--- src/rtl/exe_mem_pkg.sv ---
// exe_mem_pkg: shared constants and helpers for the EX->MEM pipeline register.
//   ST_EMPTY/ST_HALF/ST_FULL : skid buffer occupancy encoding
//   ZERO_REG                 : architectural zero register index (x0)
//   ZERO                     : cleared single-bit value
//   payload_width()          : packed payload width {waddr, we, wdata}
package exe_mem_pkg;

    localparam logic [1:0] ST_EMPTY = 2'b00;
    localparam logic [1:0] ST_HALF  = 2'b01;
    localparam logic [1:0] ST_FULL  = 2'b11;

    localparam int unsigned ZERO_REG = 0;
    localparam logic        ZERO     = 1'b0;

    // Packed payload layout is {waddr, we, wdata}.
    function automatic int unsigned payload_width(input int unsigned raddr_w,
                                                  input int unsigned rdata_w);
        return raddr_w + 1 + rdata_w;
    endfunction

endpackage

--- src/rtl/pipe_skid_buf.sv ---
// pipe_skid_buf: generic 2-entry elastic buffer on a packed payload vector.
// Ports:
//   clk_i, rst_i   clock, synchronous active-high reset (clears payload)
//   flush_i        synchronous flush, drops both entries, payload untouched
//   valid_i/ready_o/data_i   upstream handshake (ready_o registered)
//   valid_o/ready_i/data_o   downstream handshake, data_o is the main register
//   valid_nxt_c/data_nxt_c   next-cycle view of valid_o/data_o for sideband regs
module pipe_skid_buf
    import exe_mem_pkg::*;
#(
    parameter int unsigned WIDTH = 8
) (
    input  logic             clk_i,
    input  logic             rst_i,
    input  logic             flush_i,
    input  logic             valid_i,
    output logic             ready_o,
    input  logic [WIDTH-1:0] data_i,
    output logic             valid_o,
    input  logic             ready_i,
    output logic [WIDTH-1:0] data_o,
    output logic             valid_nxt_c,
    output logic [WIDTH-1:0] data_nxt_c
);

    logic [1:0]       state_q, state_nxt;
    logic [WIDTH-1:0] m_q, m_nxt;
    logic [WIDTH-1:0] s_q, s_nxt;
    logic             valid_q;
    logic             ready_q;
    logic             in_xfer;
    logic             out_xfer;

    assign in_xfer  = valid_i & ready_q;
    assign out_xfer = valid_q & ready_i;

    // Next-state and register-load decode.
    always_comb begin
        state_nxt = state_q;
        m_nxt     = m_q;
        s_nxt     = s_q;
        case (state_q)
            ST_EMPTY: begin
                if (in_xfer) begin
                    m_nxt     = data_i;
                    state_nxt = ST_HALF;
                end
            end
            ST_HALF: begin
                if (in_xfer && out_xfer) begin
                    m_nxt = data_i;
                end else if (out_xfer) begin
                    state_nxt = ST_EMPTY;
                end else if (in_xfer) begin
                    s_nxt     = data_i;
                    state_nxt = ST_FULL;
                end
            end
            ST_FULL: begin
                if (out_xfer) begin
                    m_nxt     = s_q;
                    state_nxt = ST_HALF;
                end
            end
            default: begin
                state_nxt = ST_EMPTY;
            end
        endcase
        // Flush overrides every transition and drops any same-cycle input.
        if (flush_i) begin
            state_nxt = ST_EMPTY;
            m_nxt     = m_q;
            s_nxt     = s_q;
        end
    end

    // State, payload and handshake registers.
    always_ff @(posedge clk_i) begin
        if (rst_i) begin
            state_q <= ST_EMPTY;
            m_q     <= '0;
            s_q     <= '0;
            valid_q <= 1'b0;
            ready_q <= 1'b1;
        end else begin
            state_q <= state_nxt;
            m_q     <= m_nxt;
            s_q     <= s_nxt;
            valid_q <= (state_nxt != ST_EMPTY);
            ready_q <= (state_nxt != ST_FULL);
        end
    end

    assign valid_o     = valid_q;
    assign ready_o     = ready_q;
    assign data_o      = m_q;
    assign valid_nxt_c = (state_nxt != ST_EMPTY);
    assign data_nxt_c  = m_nxt;

endmodule

--- src/rtl/exe_mem_pipe.sv ---
// exe_mem_pipe: EX->MEM pipeline register with valid/ready handshake,
// 2-entry skid buffer, synchronous flush and x0 write suppression.
// Optional macro EXE_MEM_STALL_CNT_EN adds stall_cnt_o (cycles valid_o & ~ready_i).
// Ports:
//   clk_i, rst_i, flush_i                      clock, sync reset, sync flush
//   valid_i, ready_o, reg_waddr_i/we_i/wdata_i EX side
//   valid_o, ready_i, reg_waddr_o/we_o/wdata_o MEM side (reg_we_o is 0 when !valid_o)
//   stall_cnt_o                                32-bit stall counter (macro only)
module exe_mem_pipe
    import exe_mem_pkg::*;
#(
    parameter int unsigned RADDR_WIDTH   = 5,
    parameter int unsigned RDATA_WIDTH   = 32,
    parameter int unsigned ZERO_SUPPRESS = 1
) (
    input  logic                   clk_i,
    input  logic                   rst_i,
    input  logic                   flush_i,
    input  logic                   valid_i,
    output logic                   ready_o,
    input  logic [RADDR_WIDTH-1:0] reg_waddr_i,
    input  logic                   reg_we_i,
    input  logic [RDATA_WIDTH-1:0] reg_wdata_i,
    output logic                   valid_o,
    input  logic                   ready_i,
    output logic [RADDR_WIDTH-1:0] reg_waddr_o,
    output logic                   reg_we_o,
    output logic [RDATA_WIDTH-1:0] reg_wdata_o
`ifdef EXE_MEM_STALL_CNT_EN
    ,
    output logic [31:0]            stall_cnt_o
`endif
);

    localparam int unsigned PAYLOAD_W = payload_width(RADDR_WIDTH, RDATA_WIDTH);
    localparam int unsigned WE_BIT    = RDATA_WIDTH;

    logic                 we_in;
    logic [PAYLOAD_W-1:0] pl_in;
    logic [PAYLOAD_W-1:0] pl_out;
    logic [PAYLOAD_W-1:0] pl_nxt;
    logic                 valid_nxt;
    logic                 reg_we_q;
    logic                 unused_bits;

    // Writes to x0 are architecturally void; store them with we cleared.
    assign we_in = reg_we_i & ((ZERO_SUPPRESS == 0) ||
                               (reg_waddr_i != RADDR_WIDTH'(ZERO_REG)));
    assign pl_in = {reg_waddr_i, we_in, reg_wdata_i};

    pipe_skid_buf #(
        .WIDTH (PAYLOAD_W)
    ) u_skid (
        .clk_i       (clk_i),
        .rst_i       (rst_i),
        .flush_i     (flush_i),
        .valid_i     (valid_i),
        .ready_o     (ready_o),
        .data_i      (pl_in),
        .valid_o     (valid_o),
        .ready_i     (ready_i),
        .data_o      (pl_out),
        .valid_nxt_c (valid_nxt),
        .data_nxt_c  (pl_nxt)
    );

    // Valid-masked write enable kept in its own flop so the output is registered.
    always_ff @(posedge clk_i) begin
        if (rst_i) begin
            reg_we_q <= ZERO;
        end else begin
            reg_we_q <= valid_nxt & pl_nxt[WE_BIT];
        end
    end

    assign reg_waddr_o = pl_out[PAYLOAD_W-1 -: RADDR_WIDTH];
    assign reg_wdata_o = pl_out[RDATA_WIDTH-1:0];
    assign reg_we_o    = reg_we_q;

    // Bits carried through the buffer but consumed via the masked we flop.
    assign unused_bits = ^{pl_out[WE_BIT],
                           pl_nxt[PAYLOAD_W-1 -: RADDR_WIDTH],
                           pl_nxt[RDATA_WIDTH-1:0]};

`ifdef EXE_MEM_STALL_CNT_EN
    logic [31:0] stall_cnt_q;

    // Stall cycles; only reset clears it, wraps naturally.
    always_ff @(posedge clk_i) begin
        if (rst_i) begin
            stall_cnt_q <= '0;
        end else if (valid_o && !ready_i) begin
            stall_cnt_q <= stall_cnt_q + 32'd1;
        end
    end

    assign stall_cnt_o = stall_cnt_q;
`endif

endmodule

--- config.mk ---
export PLATFORM = asap7
export DESIGN_NAME = exe_mem_pipe
export DESIGN_NICKNAME = d
export VERILOG_FILES = /design/src/rtl/exe_mem_pkg.sv /design/src/rtl/pipe_skid_buf.sv /design/src/rtl/exe_mem_pipe.sv
export SDC_FILE = /design/constraint.sdc
export NUM_CORES = 1
export LEC_CHECK = 0
export BUFFER_PORTS_ARGS = -buffer_cell BUFx2_ASAP7_75t_R
export CAP_MARGIN = 10
export CORE_AREA = 1 1 14.6 14.8
export CORNER = BC
export DETAILED_ROUTE_END_ITERATION = 10
export DIE_AREA = 0 0 15.6 15.8
export GPL_TIMING_DRIVEN = 0
export PLACE_DENSITY = 0.53
export SLEW_MARGIN = 15
export SYNTH_ARGS = -nofsm -noshare
export SYNTH_HDL_FRONTEND = slang
export SYNTH_SLANG_ARGS = --single-unit
--- constraint.sdc ---
# times in ps, capacitances in fF
create_clock -name clk_i -period 210 [get_ports clk_i]
set_clock_uncertainty 5 [all_clocks]
set_input_delay 10.5 -clock clk_i [delete_from_list [all_inputs] [get_ports clk_i]]
set_output_delay 10.5 -clock clk_i [all_outputs]
set_load 1 [all_outputs]
# ---- After elaboration in Yosys (flattened, before gate mapping)
# Index checks and enable logic that the tools add are counted.
dict set report totals {
  regBits 81
  input_bits 43
  out_inout_bits 40
  wordCells 39
}
dict set report classes {
  eq_ne 6
  n_mux 12
  bitwise_logic 7
  n_reduce_logical 7
}
# cell n
set op_table {}
lappend op_table {{two-way mux 38 bit} 3}
lappend op_table {{one-hot mux 38 bit (3 select lines)} 1}
lappend op_table {{two-way mux 33 bit} 1}
lappend op_table {{two-way mux 2 bit} 6}
lappend op_table {{AND reduction 5 bit} 2}
lappend op_table {{!= test 2 x 1 -> 1 bit, second input constant} 3}
lappend op_table {{one-hot mux 2 bit (3 select lines)} 1}
lappend op_table {{nonzero test 5 bit} 1}
lappend op_table {{AND 1 bit} 4}
lappend op_table {{NOT 1 bit} 3}
lappend op_table {{nonzero test 3 bit} 1}
lappend op_table {{equality test 2 x 1 -> 1 bit, second input constant} 1}
lappend op_table {{equality test 2 bit, second input constant} 1}
lappend op_table {{logical NOT 2 bit} 1}
lappend op_table {{!= test 2 bit, second input constant} 1}
lappend op_table {{nonzero test 2 bit} 1}
lappend op_table {{logical AND 1 bit} 1}

# ---- Logic depth before layout (Yosys ltp)
# Gate-level depths: netlist (run 1).
dict set report logic_depth {
  depth_word 8
  mapped_depth 6
  mapped_depth_nobuf 4
}

# ---- Cells and area by module
# From an unflattened synthesis (run 1), not the netlist that was laid out.
dict set report hier_totals {
  hier_cells 443
  hier_area_um2 56.600
}
# mod n_inst cells_each area_per_inst_um2 seq_area_each_um2
set modules_own_cells {}
lappend modules_own_cells {pipe_skid_buf 1 437 55.929 23.036}
lappend modules_own_cells {exe_mem_pipe 1 6 0.671 0.292}

# ---- Worst setup path before layout (run 1)
# No wires, ideal clock.
dict set report synth_timing {
  kind {reg2reg}
  start {register u_skid.state_q[0]}
  end {register u_skid.s_q[21]}
  setup_time_ps 15.2
  arrival_time_ps 164.6
  required_ps 189.8
  slack_ps 25.2
  path_stages_with_launch 7
  path_buffers 2
  period_less_slack_ps 184.8
  cell_sequence {DFFHQNx1 > OR3x1 > OR4x1 > BUFx6f > BUFx6f > NAND2x1 > OA211x2}
}
dict set report synth_via {
  elab_chain_cells 2
}
# item line_no
set synth_rtl {}
lappend synth_rtl {{from (decl)} pipe_skid_buf.sv:26} ;# logic [1:0] state_q, state_nxt;
lappend synth_rtl {{from (signal assigned)} pipe_skid_buf.sv:86} ;# state_q <= state_nxt;
lappend synth_rtl {{equality test 2 x 1 -> 1 bit} pipe_skid_buf.sv:42} ;# case (state_q)
lappend synth_rtl {{AND reduction 5 bit (no line)} n/a}
lappend synth_rtl {{to (signal assigned)} pipe_skid_buf.sv:88} ;# s_q <= s_nxt;
lappend synth_rtl {{to (decl)} pipe_skid_buf.sv:28} ;# logic [WIDTH-1:0] s_q, s_nxt;
# Every way passes these cells.
# A chain may end at the register's enable or synchronous reset.

# ---- Final worst setup path (run 1)
dict set report layout_timing {
  start {register u_skid.state_q[0]}
  end {register u_skid.s_q[25]}
}
# The elaborated chain is that of the path after synthesis.

==> summary by stage, run 1 <==
Status
The run finished with clean final reports.

Clock network
The clock-pin slew on the worst setup and hold paths is 18 ps. The clock reaches the later pin of the worst-skew pair after 48 ps. The longest clock path from root to sink contains 2 buffers. Buffers inserted during clock tree synthesis total 9. The level count of the clock H-tree is 3. The tree built by TritonCTS fans out to 80 sinks. The clock tree root buffer cell is BUFx4_ASAP7_75t_R. TritonCTS built the clock tree.

Floorplanning
In this run the core area contains 50 standard-cell rows. The width of the die is 15.6 µm. In this run the vertical extent of the chip is 15.8 µm. The floorplan step defined a die boundary enclosing 246 µm². The starting density of the core is 29.8%. The I/O pin count is 83. The placeable core area is 183 µm².

Critical path
The count of buffer and inverter cells on the critical path is 3. Among cell families on the critical path, the largest total delay comes from simple AND/OR/NAND/NOR gates. The cell with the largest stage delay on the worst path is DFFHQNx1_ASAP7_75t_R.

The element type at the critical path end is a register. At the worst endpoint, the required time is 246 ps. Counting stages on the worst path, the most repeated cell is BUFx6f_ASAP7_75t_R. The biggest cell delay along the critical path is 45 ps.

Walking the worst path, the cells encountered are OR3x1 -> OR4x1 -> BUFx6f -> BUFx6f -> NAND2x1 -> OA211x2 -> BUFx2. The kind of critical path is reg2reg. For the worst setup path, the data arrival time is 239 ps.

The reg-to-reg setup timing slack is 7 ps. The worst setup path is launched from a register. Of all nets on the critical path, the largest fanout is 10.

STA
Dividing the final minimum period by the clock period gives 96.6%. The aggregate negative setup slack is 0 ps. The headroom to the max-slew limit is 85.9%.

The timing-limited maximum frequency is 4930 MHz. The total of endpoints with negative setup slack in the final report is 0. Setup repair after global routing left no endpoint under its margin. The final-report hold violation count is 0. The final max-slew violation count is 0. For the pin with the worst max-slew slack, the measured transition is 45.1 ps. After layout, the worst setup slack is 7.11 ps.

The worst path in the final design needs a cycle of 203 ps, including I/O delays and setup.

Finish
The layout filler cell count is 1008. The fraction of the core area covered by cells at the end of the flow is 39.8%. The antenna diode count is 0. Cells with a size suffix above 1 make up 54.9% of the layout. The post-synthesis to final-layout area growth is 33.6%. In the final design database the tool counted 690 nets.

Global route
The number of global-route vias before repair is 4420. The first-pass GRT wire length is 2.12 mm. In the global route stage, M3 resource usage came out at 12.6%. The M2 routing resource usage after global routing is 16.3%. In the global route stage, M4 resource usage came out at 2.29%. The global-route congestion overflow total is 0. Global routing used 6.78% of the available tracks across all layers. The busiest layer in global routing is M2.

Entering global routing, the biggest net connects 13 pins.

Placement
In this run the tool buffered the top-level ports with 82 buffer cells. The placed wire-length estimate after detailed placement is 952 µm. The worst slack at placement is 11.7 ps. Routability-driven placement finished with a final weighted congestion of 0.560.

Synthesis
The synthesized design contains 80 register bits. The number of nets handed over by synthesis was 493. The number of different library cells in the post-synthesis netlist is 18. Of the synthesized area, sequential elements account for 42.7%. The post-synthesis cell count is 450. The synthesized netlist occupies a cell area of 54.6 µm². For this run, the number of Yosys warnings is 1. Each instance of the synthesized netlist takes up on average 0.121 µm².

Detailed routing
The amount of wire on M4 after detailed routing is 114 µm. The detailed-router iteration count before antenna repair is 4. Dividing the detail-routed wire length by the instance count gives 1.81 µm. After detailed routing, the number of vias per cell comes to 6.23. The via total after detailed routing is 4682. The initial detailed-routing violation count is 116. The detailed-route wire length is 1.36 mm. In the routed design, unresolved DRC markers number 0.

The routed wire length on M3 is 609 µm. The number of antenna-violating nets in the routed design is 0. In the final routing, the length of wire on M2 measures 595 µm.

Job
The max-capacitance violation count is 0.

Power and ir drop
The power density relative to cell area is 17300 mW/mm². IR analysis of the VDD net gives a maximum drop of 4500 µV. Per report_power, the clock group accounts for 31.8% of the total.

The power dissipated by switching net loads is 0.000308 W. The total power after layout is 0.00126 W. The design internal power is 0.000951 W. In this run the static leakage power is 43.6 nW. Per report_power, the combinational group accounts for 19.5% of the total. The share of total power dissipated in sequential elements is 48.6%. The switching share of power is 24.5%.

Worst hold path
The worst hold path belongs to the class in2reg.
-- cell usage after synthesis --
cell type             number  share of area (%)
INVx1_ASAP7_75t_R         86                6.9
DFFHQNx1_ASAP7_75t_R      80                 43
OA211x2_ASAP7_75t_R       76                 16
BUFx2_ASAP7_75t_R         67                8.9
AO21x1_ASAP7_75t_R        40                6.4
AO32x1_ASAP7_75t_R        39                8.3
NAND2x1_ASAP7_75t_R       39                6.3
BUFx3_ASAP7_75t_R          8                1.3
AOI21x1_ASAP7_75t_R        2               0.43
BUFx6f_ASAP7_75t_R         2               0.53
NOR2x1_ASAP7_75t_R         2               0.32
OR2x2_ASAP7_75t_R          2               0.32
OR3x1_ASAP7_75t_R          2               0.32
AND2x2_ASAP7_75t_R         1               0.16
AND4x1_ASAP7_75t_R         1               0.19
AO22x1_ASAP7_75t_R         1               0.24
OR4x1_ASAP7_75t_R          1               0.19
OR5x1_ASAP7_75t_R          1               0.21
-- kinds of logic after synthesis --
logic type | count (synthesis) | synth area share [%]
flops | 80 | 42.7
simple gates | 49 | 7.96
buf+inv | 163 | 17.7
compound gates | 158 | 31.7
-- cells in the final DEF, fill, tap and decap left out, drive strengths merged --
master,synthesis,layout
AND2,1,1
AND4,1,1
AO21,40,40
AO22,1,1
AO32,39,39
AOI21,2,2
BUF,77,278
DFFHQN,80,80
INV,86,87
NAND2,39,39
NOR2,2,2
OA211,76,76
OR2,2,2
OR3,2,2
OR4,1,1
OR5,1,1
-- per-layer routing --
| layer | vias to the layer above | part of all wire, % |
|---|---|---|
| M7 | - | 0 |
| M6 | 0 | 0 |
| M5 | 0 | 3.1 |
| M4 | 46 | 8.4 |
| M3 | 273 | 45 |
| M2 | 2457 | 44 |
| M1 | 1906 | - |
-- power groups by stage --
| stage | sequential, W | combinational, W | clock [W] |
|---|---|---|---|
| global placement | 0.000634 | 0.000205 | 0 |
| finish | 0.000612 | 0.000246 | 0.000401 |
| detailed placement | 0.000634 | 0.000205 | 0 |
| global route | 0.000613 | 0.000258 | 0.000424 |
| floorplan | 0.000633 | 0.000144 | 0 |
| CTS | 0.000613 | 0.000239 | 0.000408 |
-- final timing paths --
| path | start | to | cells after the start |
|---|---|---|---|
| worst min-delay path | reg_wdata_i[15] | u_skid.s_q[15]$_SDFFE_PP0P_ | 4 |
| worst max-delay path | u_skid.state_q[0]$_SDFF_PP0_ | u_skid.s_q[25]$_SDFFE_PP0P_ | 7 |
| worst min register to register | u_skid.data_o[32]$_SDFF_PP0_ | reg_we_o$_SDFF_PP0_ | 2 |
| worst max register to register | u_skid.state_q[0]$_SDFF_PP0_ | u_skid.s_q[25]$_SDFFE_PP0P_ | 7 |
-- final cells by class --
| type | count | area (µm²) | area share, % |
|---|---|---|---|
| Multi-Input combinational cell | 207 | 21.6 | 29.7 |
| Buffer | 77 | 5.88 | 8.06 |
| Clock buffer | 15 | 1.76 | 2.42 |
| Timing Repair Buffer | 186 | 13.6 | 18.6 |
| Sequential cell | 80 | 23.3 | 32.0 |
| Inverter | 86 | 3.76 | 5.16 |
| Tap cell | 100 | 2.92 | 4.00 |
| Clock inverter | 1 | 0.0729 | 0.100 |
-- what timing repair did --
action / CTS / global route
setup buffers: 0 / 1
endpoints found under the setup margin: 0 / 3
hold buffers: 85 / 18
resized for setup: 0 / 0
hold endpoints to repair: 80 / 21
-- worst register-to-register path, stage by stage (launching register included) --
cell and delay [ps]:
DFFHQNx1_ASAP7_75t_R 45, OR3x1_ASAP7_75t_R 26, OR4x1_ASAP7_75t_R 34, BUFx6f_ASAP7_75t_R 21, BUFx6f_ASAP7_75t_R 22, NAND2x1_ASAP7_75t_R 11
OA211x2_ASAP7_75t_R 20, BUFx2_ASAP7_75t_R 13
-- flip-flops by register name, indices dropped and copies added, names as in the netlist --
| signal | count |
|---|---|
| u_skid.ready_o | 1 |
| reg_we_o | 1 |
| u_skid.state_q | 2 |
| u_skid.s_q | 38 |
| u_skid.data_o | 38 |
-- through the flow --
stage          cells  area [µm²]  hold WS [ps]
5_1_grt          752        72.9        0.0125
3_5_place_dp     632        63.5          16.8
2_1_floorplan    450        54.6         0.234
3_3_place_gp     632        63.5          16.6
6_report         752        72.9          2.14
4_1_cts          733        71.5         0.120
Note: power is estimated with default switching activity, not from simulation.
==> run 2, diff against run 1 <==
ABC_AREA = 1   (was unset)
CORE_AREA = 2 2 16.7 16.9   (was 1 1 14.6 14.8)
DIE_AREA = 0 0 18.7 18.9   (was 0 0 15.6 15.8)
PLACE_DENSITY = 0.52   (was 0.53)
==> summary by stage, run 2 <==
Synthesis
After synthesis, the netlist uses 24 different library cells. The post-synthesis cell type with the largest combined area is DFFHQNx1_ASAP7_75t_R. Sorting the synthesized cells by how often they occur yields NOR2x1_ASAP7_75t_R, INVx1_ASAP7_75t_R, DFFHQNx1_ASAP7_75t_R, AO21x1_ASAP7_75t_R, BUFx2_ASAP7_75t_R. After Yosys synthesis, full adders, half adders and majority gates account for 0% of the synthesized area. The share of synthesized area in the top cell type comes to 37.0%.

NOR2x1_ASAP7_75t_R is the most common cell in the netlist. The prevailing post-synth register cell is DFFHQNx1_ASAP7_75t_R. The net count after synthesis is 568. The combined area of all synthesized cells is 63.1 µm². The share of the Yosys chip area taken by registers is 37.0%. For this run, the number of Yosys warnings is 1.

The proportion of register bits with asynchronous set or reset after synthesis is 0%. After Yosys synthesis, XOR and XNOR cells account for 0% of the synthesized area. Ranked by total cell area, the synthesized netlist is headed by DFFHQNx1_ASAP7_75t_R, NOR2x1_ASAP7_75t_R, AO21x1_ASAP7_75t_R, NOR3x1_ASAP7_75t_R, AOI21x1_ASAP7_75t_R. The share of the synthesized area in compound gates (AO/OA/AOI/OAI) is 18.9%. After Yosys synthesis, and, or, nand and nor cells account for 28.1% of the synthesized area. In this run, synthesis produced a sequential element count of 80. The post-synthesis cell count is 525. The largest family of logic cells by synthesized area is simple AND/OR/NAND/NOR gates. A synthesized cell averages 0.120 µm².

Placement
Buffers placed on the I/O ports in this run total 81. The post-placement cell count is 714. The global placement routability congestion is 0.515.

The worst slack at placement is 19.9 ps. Detailed placement finished with a half-perimeter wire length of 1.01 mm.

Detailed routing
Detailed routing placed a total of 611 µm of wire on M3. The post-route M2 wirelength is 586 µm. After detailed routing, the number of remaining DRC violations is 0.

The routed design has 1.34 mm of wire. The via total after detailed routing is 4608. After detailed routing, the M4 layer carries 84 µm of wire. The detailed-router iteration count before antenna repair is 2. The detailed router finished its first iteration with 27 violations. Dividing the detail-routed wire length by the instance count gives 1.58 µm. In this run the remaining antenna-violating nets after routing total 0. Dividing the detail-routed via count by the number of cells gives 5.42.

Global route
After global routing the overflow that remains totals 0. The pin count of the biggest net entering global routing is 13. Global routing consumed, over all layers together, 4.74% of the routing resources.

The first-pass GRT wire length is 2.19 mm. The number of global-route vias before repair was 4673.

Critical path
The cell with the largest stage delay on the worst path is DFFHQNx1_ASAP7_75t_R. The largest fanout on the critical path is 10. The family of cells with the greatest summed delay on the critical path is buffers and inverters. The reg-to-reg setup timing slack is 22 ps. The startpoint of the worst register-to-register path is u_skid.state_q[1]$_SDFF_PP0_. Together, buffers and inverters on the worst path number 3. Counting buffers and inverters, the worst setup path is 7 cells deep. The startpoint type of the worst setup path is a register. In this run the critical register-to-register path is captured at u_skid.data_o[15]$_SDFFE_PP0P_. At the worst endpoint, the required time is 245 ps.

The kind of critical path is reg2reg. The biggest cell delay along the critical path is 50 ps. Counting cells, the worst reg-to-reg path comes to 7. Data arrives at the worst endpoint at 223 ps. The element type at the critical path end is a register. The signal on the critical path passes through INVx2 -> AO21x2 -> NAND3x1 -> BUFx6f -> BUFx6f -> NOR3x1 -> NOR2x1. The cell repeated most along the worst path is BUFx6f_ASAP7_75t_R.

Finish
In the layout the commonest cells are BUFx2_ASAP7_75t_R, NOR2x1_ASAP7_75t_R, INVx1_ASAP7_75t_R, DFFHQNx1_ASAP7_75t_R, AO21x1_ASAP7_75t_R. The share of cells above drive strength 1 is 40.0%. The antenna diode count is 0. The commonest non-fill, non-tap cell in the layout is BUFx2_ASAP7_75t_R. The post-synthesis to final-layout area growth is 31.8%. The number of nets in the finished design is 781. Excluding fillers, the count of instances in the completed layout stands at 850.

Clock network
The post-CTS setup buffer count is 0. The later-pin clock latency in the skew report is 48 ps. The TritonCTS clock tree is built.

After clock tree synthesis, the clock-pin slew on the worst setup and hold paths is 18 ps. The clock tree root buffer cell is BUFx4_ASAP7_75t_R. The clock net in this run drives a total of 80 sinks. The level count of the clock H-tree is 3. The number of buffers added by the clock tree synthesis step is 9.

The clock passes through at most 2 buffers.

Power and ir drop
Power spread over the standard cell area amounts to 16300 mW/mm². Net switching is 25.3% of the power. Combinational logic burns 19.8% of the power. The design internal power is 0.00102 W.

IR analysis of the VDD net gives a maximum drop of 4510 µV. The standby leakage power is 46.3 nW. Summed over all nets, the switching power comes to 0.000343 W.

Of the total power, registers draw 45.4%. The clock group share of total power is 34.8%.

Floorplanning
The die outline height is 18.9 µm. The total area inside the core boundary comes to 213 µm². The I/O pin count is 83.

The width of the die is 18.7 µm. For this configuration, the core starts out at a cell density of 29.6%. The full die area is 353 µm². The number of cell rows is 54.

Worst hold path
The cell depth of the worst hold path is 5. The worst hold path terminates at u_skid.data_o[32]$_SDFF_PP0_. In this run the worst hold path is classified as in2reg. In this run the most critical hold path is launched from flush_i.

STA
The clock period minus final worst setup slack is 188 ps. Setup repair after global routing left no endpoint under its margin. The final max-slew violation count is 0. The setup slack after layout is 21.9 ps. The timing-limited maximum frequency is 5320 MHz. The share of the cycle needed by the critical path after routing is 89.6%. Setup violations remaining at the end of the flow were counted as 0. In this run the tightest slew margin relative to its limit is 87.1%. The final-report hold violation count is 0. Setup total negative slack on the finished layout was measured at 0 ps. At the pin with the least slew margin, the transition time is 41.2 ps.

Status
The flow ran to the end, and the final reports show no timing, DRC or antenna violations.

Job
The max-capacitance violation count is 0.
-- run 2: changes by cell type in the layout (fill, tap and decap cells not counted), moves of 36 or more --
| cell | delta |
|---|---|
| OA211x2_ASAP7_75t_R | -76 |
| AO32x1_ASAP7_75t_R | -39 |
| AO21x1_ASAP7_75t_R | +36 |
| NOR2x1_ASAP7_75t_R | +112 |
| NOR3x1_ASAP7_75t_R | +37 |
| AOI21x1_ASAP7_75t_R | +38 |
-- run 2: kinds of logic (layout without fill, tap and decap cells) --
| kind of cell | Yosys count | count (layout) |
|---|---|---|
| compound gates | 121 | 121 |
| buf+inv | 156 | 373 |
| flops | 80 | 80 |
| simple gates | 168 | 168 |
-- run 2: worst register-to-register path, stage delays in order, from the launching register on --
cell	delay (ps)
DFFHQNx1_ASAP7_75t_R	50
INVx2_ASAP7_75t_R	13
AO21x2_ASAP7_75t_R	24
NAND3x1_ASAP7_75t_R	19
BUFx6f_ASAP7_75t_R	23
BUFx6f_ASAP7_75t_R	21
NOR3x1_ASAP7_75t_R	17
NOR2x1_ASAP7_75t_R	9
-- run 2: cell type report --
type                    instances  area, µm²
clock buffers                  15       2.20
well taps                     108       3.15
fillers                      1120        130
flip-flops and latches         80       23.3
plain buffers                  70       6.30
inverters                      86       3.82
multi-input cells             289       29.6
repair buffers                202       14.7
-- run 2: repair_timing --
action                                 4_1_cts  5_1_grt
endpoints found under the hold margin       80        0
hold buffers                               121        0
gates resized for setup                      0        0
-- run 2: power groups by stage --
stage | Combinational (W) | Sequential [W] | Clock (W)
floorplan | 0.000166 | 0.000637 | 0
global placement | 0.000222 | 0.000639 | 0
detailed placement | 0.000223 | 0.000639 | 0
CTS | 0.000272 | 0.000617 | 0.000481
global route | 0.000284 | 0.000618 | 0.000496
finish | 0.000268 | 0.000617 | 0.000473
-- run 2: per-stage QoR --
step	hold WS, ps	util (%)	area (µm²)	power, W
after floorplan	10.2	-	63.1	0.000803
after global placement	23.4	33.8	72.1	0.000860
after detailed placement	23.5	33.8	72.1	0.000862
after CTS	0.0945	39.0	83.2	0.00137
after global routing	0.772	39.0	83.2	0.00140
final	1.58	39.0	83.2	0.00136
-- run 2: worst max path at each step --
| stage | start | end | slack (ps) |
|---|---|---|---|
| final | u_skid.state_q[1]$_SDFF_PP0_ | u_skid.data_o[15]$_SDFFE_PP0P_ | 22 |
| after global routing | u_skid.state_q[1]$_SDFF_PP0_ | u_skid.data_o[27]$_SDFFE_PP0P_ | 15 |
| after CTS | u_skid.state_q[1]$_SDFF_PP0_ | u_skid.data_o[15]$_SDFFE_PP0P_ | 23 |
| after detailed placement | u_skid.state_q[1]$_SDFF_PP0_ | u_skid.data_o[24]$_SDFFE_PP0P_ | 20 |
| after global placement | u_skid.state_q[1]$_SDFF_PP0_ | u_skid.data_o[30]$_SDFFE_PP0P_ | 21 |
| after floorplan | u_skid.state_q[1]$_SDFF_PP0_ | u_skid.data_o[10]$_SDFFE_PP0P_ | 37 |
-- run 2: layer usage --
layer  vias to the layer above  part of all wire (%)  global-route usage (%)
M1                        2011                     -                       -
M2                        2404                    44                    10.6
M4                          52                   6.3                    1.49
M6                           0                     0                       0
M7                           -                     0                       0
M3                         141                    45                    9.02
M5                           0                   4.5                    2.05
==> run 3, diff against run 2 <==
ABC_AREA = unset   (was 1)
CORE_AREA = 2 2 15.6 15.8   (was 2 2 16.7 16.9)
DIE_AREA = 0 0 17.6 17.8   (was 0 0 18.7 18.9)
PLACE_DENSITY = 0.53   (was 0.52)
==> summary by stage, run 3 (synthesized netlist as in run 1, its figures left out) <==
Status
The flow ran to the end, and the final reports show no timing, DRC or antenna violations.

Power and ir drop
The worst supply voltage drop on vdd is 4520 µV. The power density relative to cell area is 17100 mW/mm². The standby leakage power is 45.0 nW.

Floorplanning
During I/O placement, the number of pins put on the boundary was 83. The number of cell rows is 50. The die outline height is 17.8 µm.

The full die area is 313 µm². After floorplanning, the core was sized to cover 182 µm². The width of the die is 17.6 µm. The starting density of the core is 30.0%.

Detailed routing
Wires add up to 1.50 mm. The via total after detailed routing is 4831. The number of DRC violations after detailed routing is 0.

In this run the remaining antenna-violating nets after routing total 0. The detailed router put a total of 632 µm of wire on M2. Dividing the detail-routed wire length by the instance count gives 1.95 µm. The amount of wire on M4 after detailed routing is 147 µm. The detailed-router iteration count before antenna repair is 4. The routed design uses 670 µm of M3 wire.

The initial detailed-routing violation count is 131. In the routed layout, each cell is associated on average with a via count of 6.27.

Finish
After routing the design area is 74.3 µm². Of the cells placed in the final design, the portion with a size suffix greater than 1 is 56.1%. In the layout the commonest cells are BUFx2_ASAP7_75t_R, INVx1_ASAP7_75t_R, DFFHQNx1_ASAP7_75t_R, OA211x2_ASAP7_75t_R, AO21x1_ASAP7_75t_R. The area of the multi-input gates is 21.6 µm². The layout has 931 filler cells.

The fraction of the core area covered by cells at the end of the flow is 40.8%. The post-synthesis to final-layout area growth is 36.2%. In the final design database the tool counted 709 nets. In the final layout, flip-flops and latches occupy 23.3 µm². 0 antenna diodes ended up in the layout. The commonest non-fill, non-tap cell in the layout is BUFx2_ASAP7_75t_R.

Placement
The count of buffers added on input and output ports is 82. The worst slack at placement is 9.33 ps. After detailed placement, the total cell area comes to 63.5 µm². The congestion estimate from routability-driven global placement came to 0.537. Detailed placement ended at an HPWL of 1.04 mm.

STA
The timing-limited maximum frequency is 4930 MHz. Setup repair after global routing left no endpoint under its margin. The total of endpoints with negative setup slack in the final report is 0. For the pin with the worst max-slew slack, the measured transition is 45.6 ps. After layout, the worst path uses 96.6% of the clock period. The worst pin sits at a relative slew slack of 85.7%. Across all hold checks on the routed design, the worst slack comes to 2.43 ps. The setup slack after layout is 7.14 ps.

Summed over all failing endpoints, the final setup total negative slack is 0 ps. After layout, the minimum clock period comes to 203 ps. The final max-slew violation count is 0. The final-report hold violation count came to 0.

Job
The max-capacitance violation count is 0.

Critical path
The worst setup path is captured at a register. The kind of critical path is reg2reg. The number of cells traversed by the worst register-to-register path is 7.

The endpoint identified for the worst register-to-register timing path is u_skid.s_q[29]$_SDFFE_PP0P_. The worst setup path is launched from a register. The critical path data required time is 245 ps. At the worst endpoint, the arrival time is 238 ps. The reg-to-reg setup timing slack is 7 ps. The largest fanout on the critical path is 10. The startpoint of the worst register-to-register path is u_skid.state_q[0]$_SDFF_PP0_.

Clock network
The clock-pin slew on the worst setup and hold paths is 18 ps. The later-pin clock latency in the skew report is 48 ps. TritonCTS built the clock tree.

The clock tree root buffer cell is BUFx4_ASAP7_75t_R. Buffers inserted during clock tree synthesis total 9. The post-cts sizing count is 0. The buffer depth of the longest clock path is 2. The clock tree synthesis step divided the H-tree into 3 levels. The number of clock sinks is 80.

Global route
The number of global-route vias before repair is 4325. The pin count of the biggest net entering global routing is 13. The global-route congestion overflow total is 0.

The overall fraction of global-route tracks in use is 5.60%. The first global-routing pass estimated 2.25 mm of wire.

Worst hold path
The worst hold path was traced through 4 stages. The startpoint identified for the worst hold timing path is reg_wdata_i[4]. In this run the worst hold path is classified as in2reg. The path with the worst hold slack has its endpoint at u_skid.s_q[4]$_SDFFE_PP0P_.
[run 3: changes by cell type in the layout (fill, tap and decap cells not counted), moves of 7 or more]
| cell | previous run | this run |
|---|---|---|
| AO21x1_ASAP7_75t_R | 76 | 40 |
| AOI21x1_ASAP7_75t_R | 40 | 2 |
| NOR2x1_ASAP7_75t_R | 114 | 2 |
| BUFx6f_ASAP7_75t_R | 9 | 2 |
| NOR3x1_ASAP7_75t_R | 37 | 0 |
| OA211x2_ASAP7_75t_R | 0 | 76 |
| BUFx2_ASAP7_75t_R | 254 | 267 |
| AO32x1_ASAP7_75t_R | 0 | 39 |
| NAND2x1_ASAP7_75t_R | 7 | 39 |
[run 3: what timing repair did]
action | CTS | global route
setup endpoints to repair | 0 | 3
setup buffers | 0 | 5
hold endpoints to repair | 80 | 36
hold buffers | 89 | 28
[run 3: worst max-delay path, stage by stage (launching register included)]
cell and delay, ps:
DFFHQNx1_ASAP7_75t_R 45, OR3x1_ASAP7_75t_R 26, OR4x1_ASAP7_75t_R 38, BUFx6f_ASAP7_75t_R 20, BUFx6f_ASAP7_75t_R 17, NAND2x1_ASAP7_75t_R 9, OA211x2_ASAP7_75t_R 20, BUFx2_ASAP7_75t_R 13
[run 3: cell type report]
type | count | area share [%]
Buffer | 77 | 7.91
Clock buffer | 14 | 2.33
Clock inverter | 1 | 0.0981
Inverter | 86 | 5.06
Multi-Input combinational cell | 207 | 29.1
Sequential cell | 80 | 31.4
Tap cell | 100 | 3.92
Timing Repair Buffer | 205 | 20.2
[run 3: metrics by stage]
step	total power [W]	std cells
CTS	0.00126	736
global placement	0.000839	632
finish	0.00127	770
global route	0.00130	770
floorplan	0.000777	450
detailed placement	0.000840	632
[run 3: routing by layer]
| layer | track usage, % | share of wire (%) | vias up |
|---|---|---|---|
| M7 | 0 | 0 | - |
| M6 | 0 | 0 | 0 |
| M5 | 1.32 | 3.1 | 0 |
| M4 | 2.66 | 9.8 | 45 |
| M3 | 10.4 | 45 | 297 |
| M2 | 13.0 | 42 | 2546 |
| M1 | - | - | 1943 |
[run 3: worst max path at each step]
stage                                  from                             end  slack, ps  depth (start not counted)
2_1_floorplan  u_skid.state_q[0]$_SDFF_PP0_     u_skid.s_q[21]$_SDFFE_PP0P_         25                          6
3_3_place_gp   u_skid.state_q[0]$_SDFF_PP0_  u_skid.data_o[16]$_SDFFE_PP0P_         10                          6
3_5_place_dp   u_skid.state_q[0]$_SDFF_PP0_  u_skid.data_o[20]$_SDFFE_PP0P_          9                          6
4_1_cts        u_skid.state_q[0]$_SDFF_PP0_     u_skid.s_q[29]$_SDFFE_PP0P_          8                          7
5_1_grt        u_skid.state_q[0]$_SDFF_PP0_     u_skid.s_q[29]$_SDFFE_PP0P_        0.4                          7
6_report       u_skid.state_q[0]$_SDFF_PP0_     u_skid.s_q[29]$_SDFFE_PP0P_          7                          7
[run 3: report_power, final]
part           switching (W)  leakage (nW)  internal (W)
Combinational       0.000104          30.5      0.000147
Clock               0.000202          1.45      0.000203
Sequential        0.00000876          13.0      0.000603
Total               0.000315          45.0      0.000954
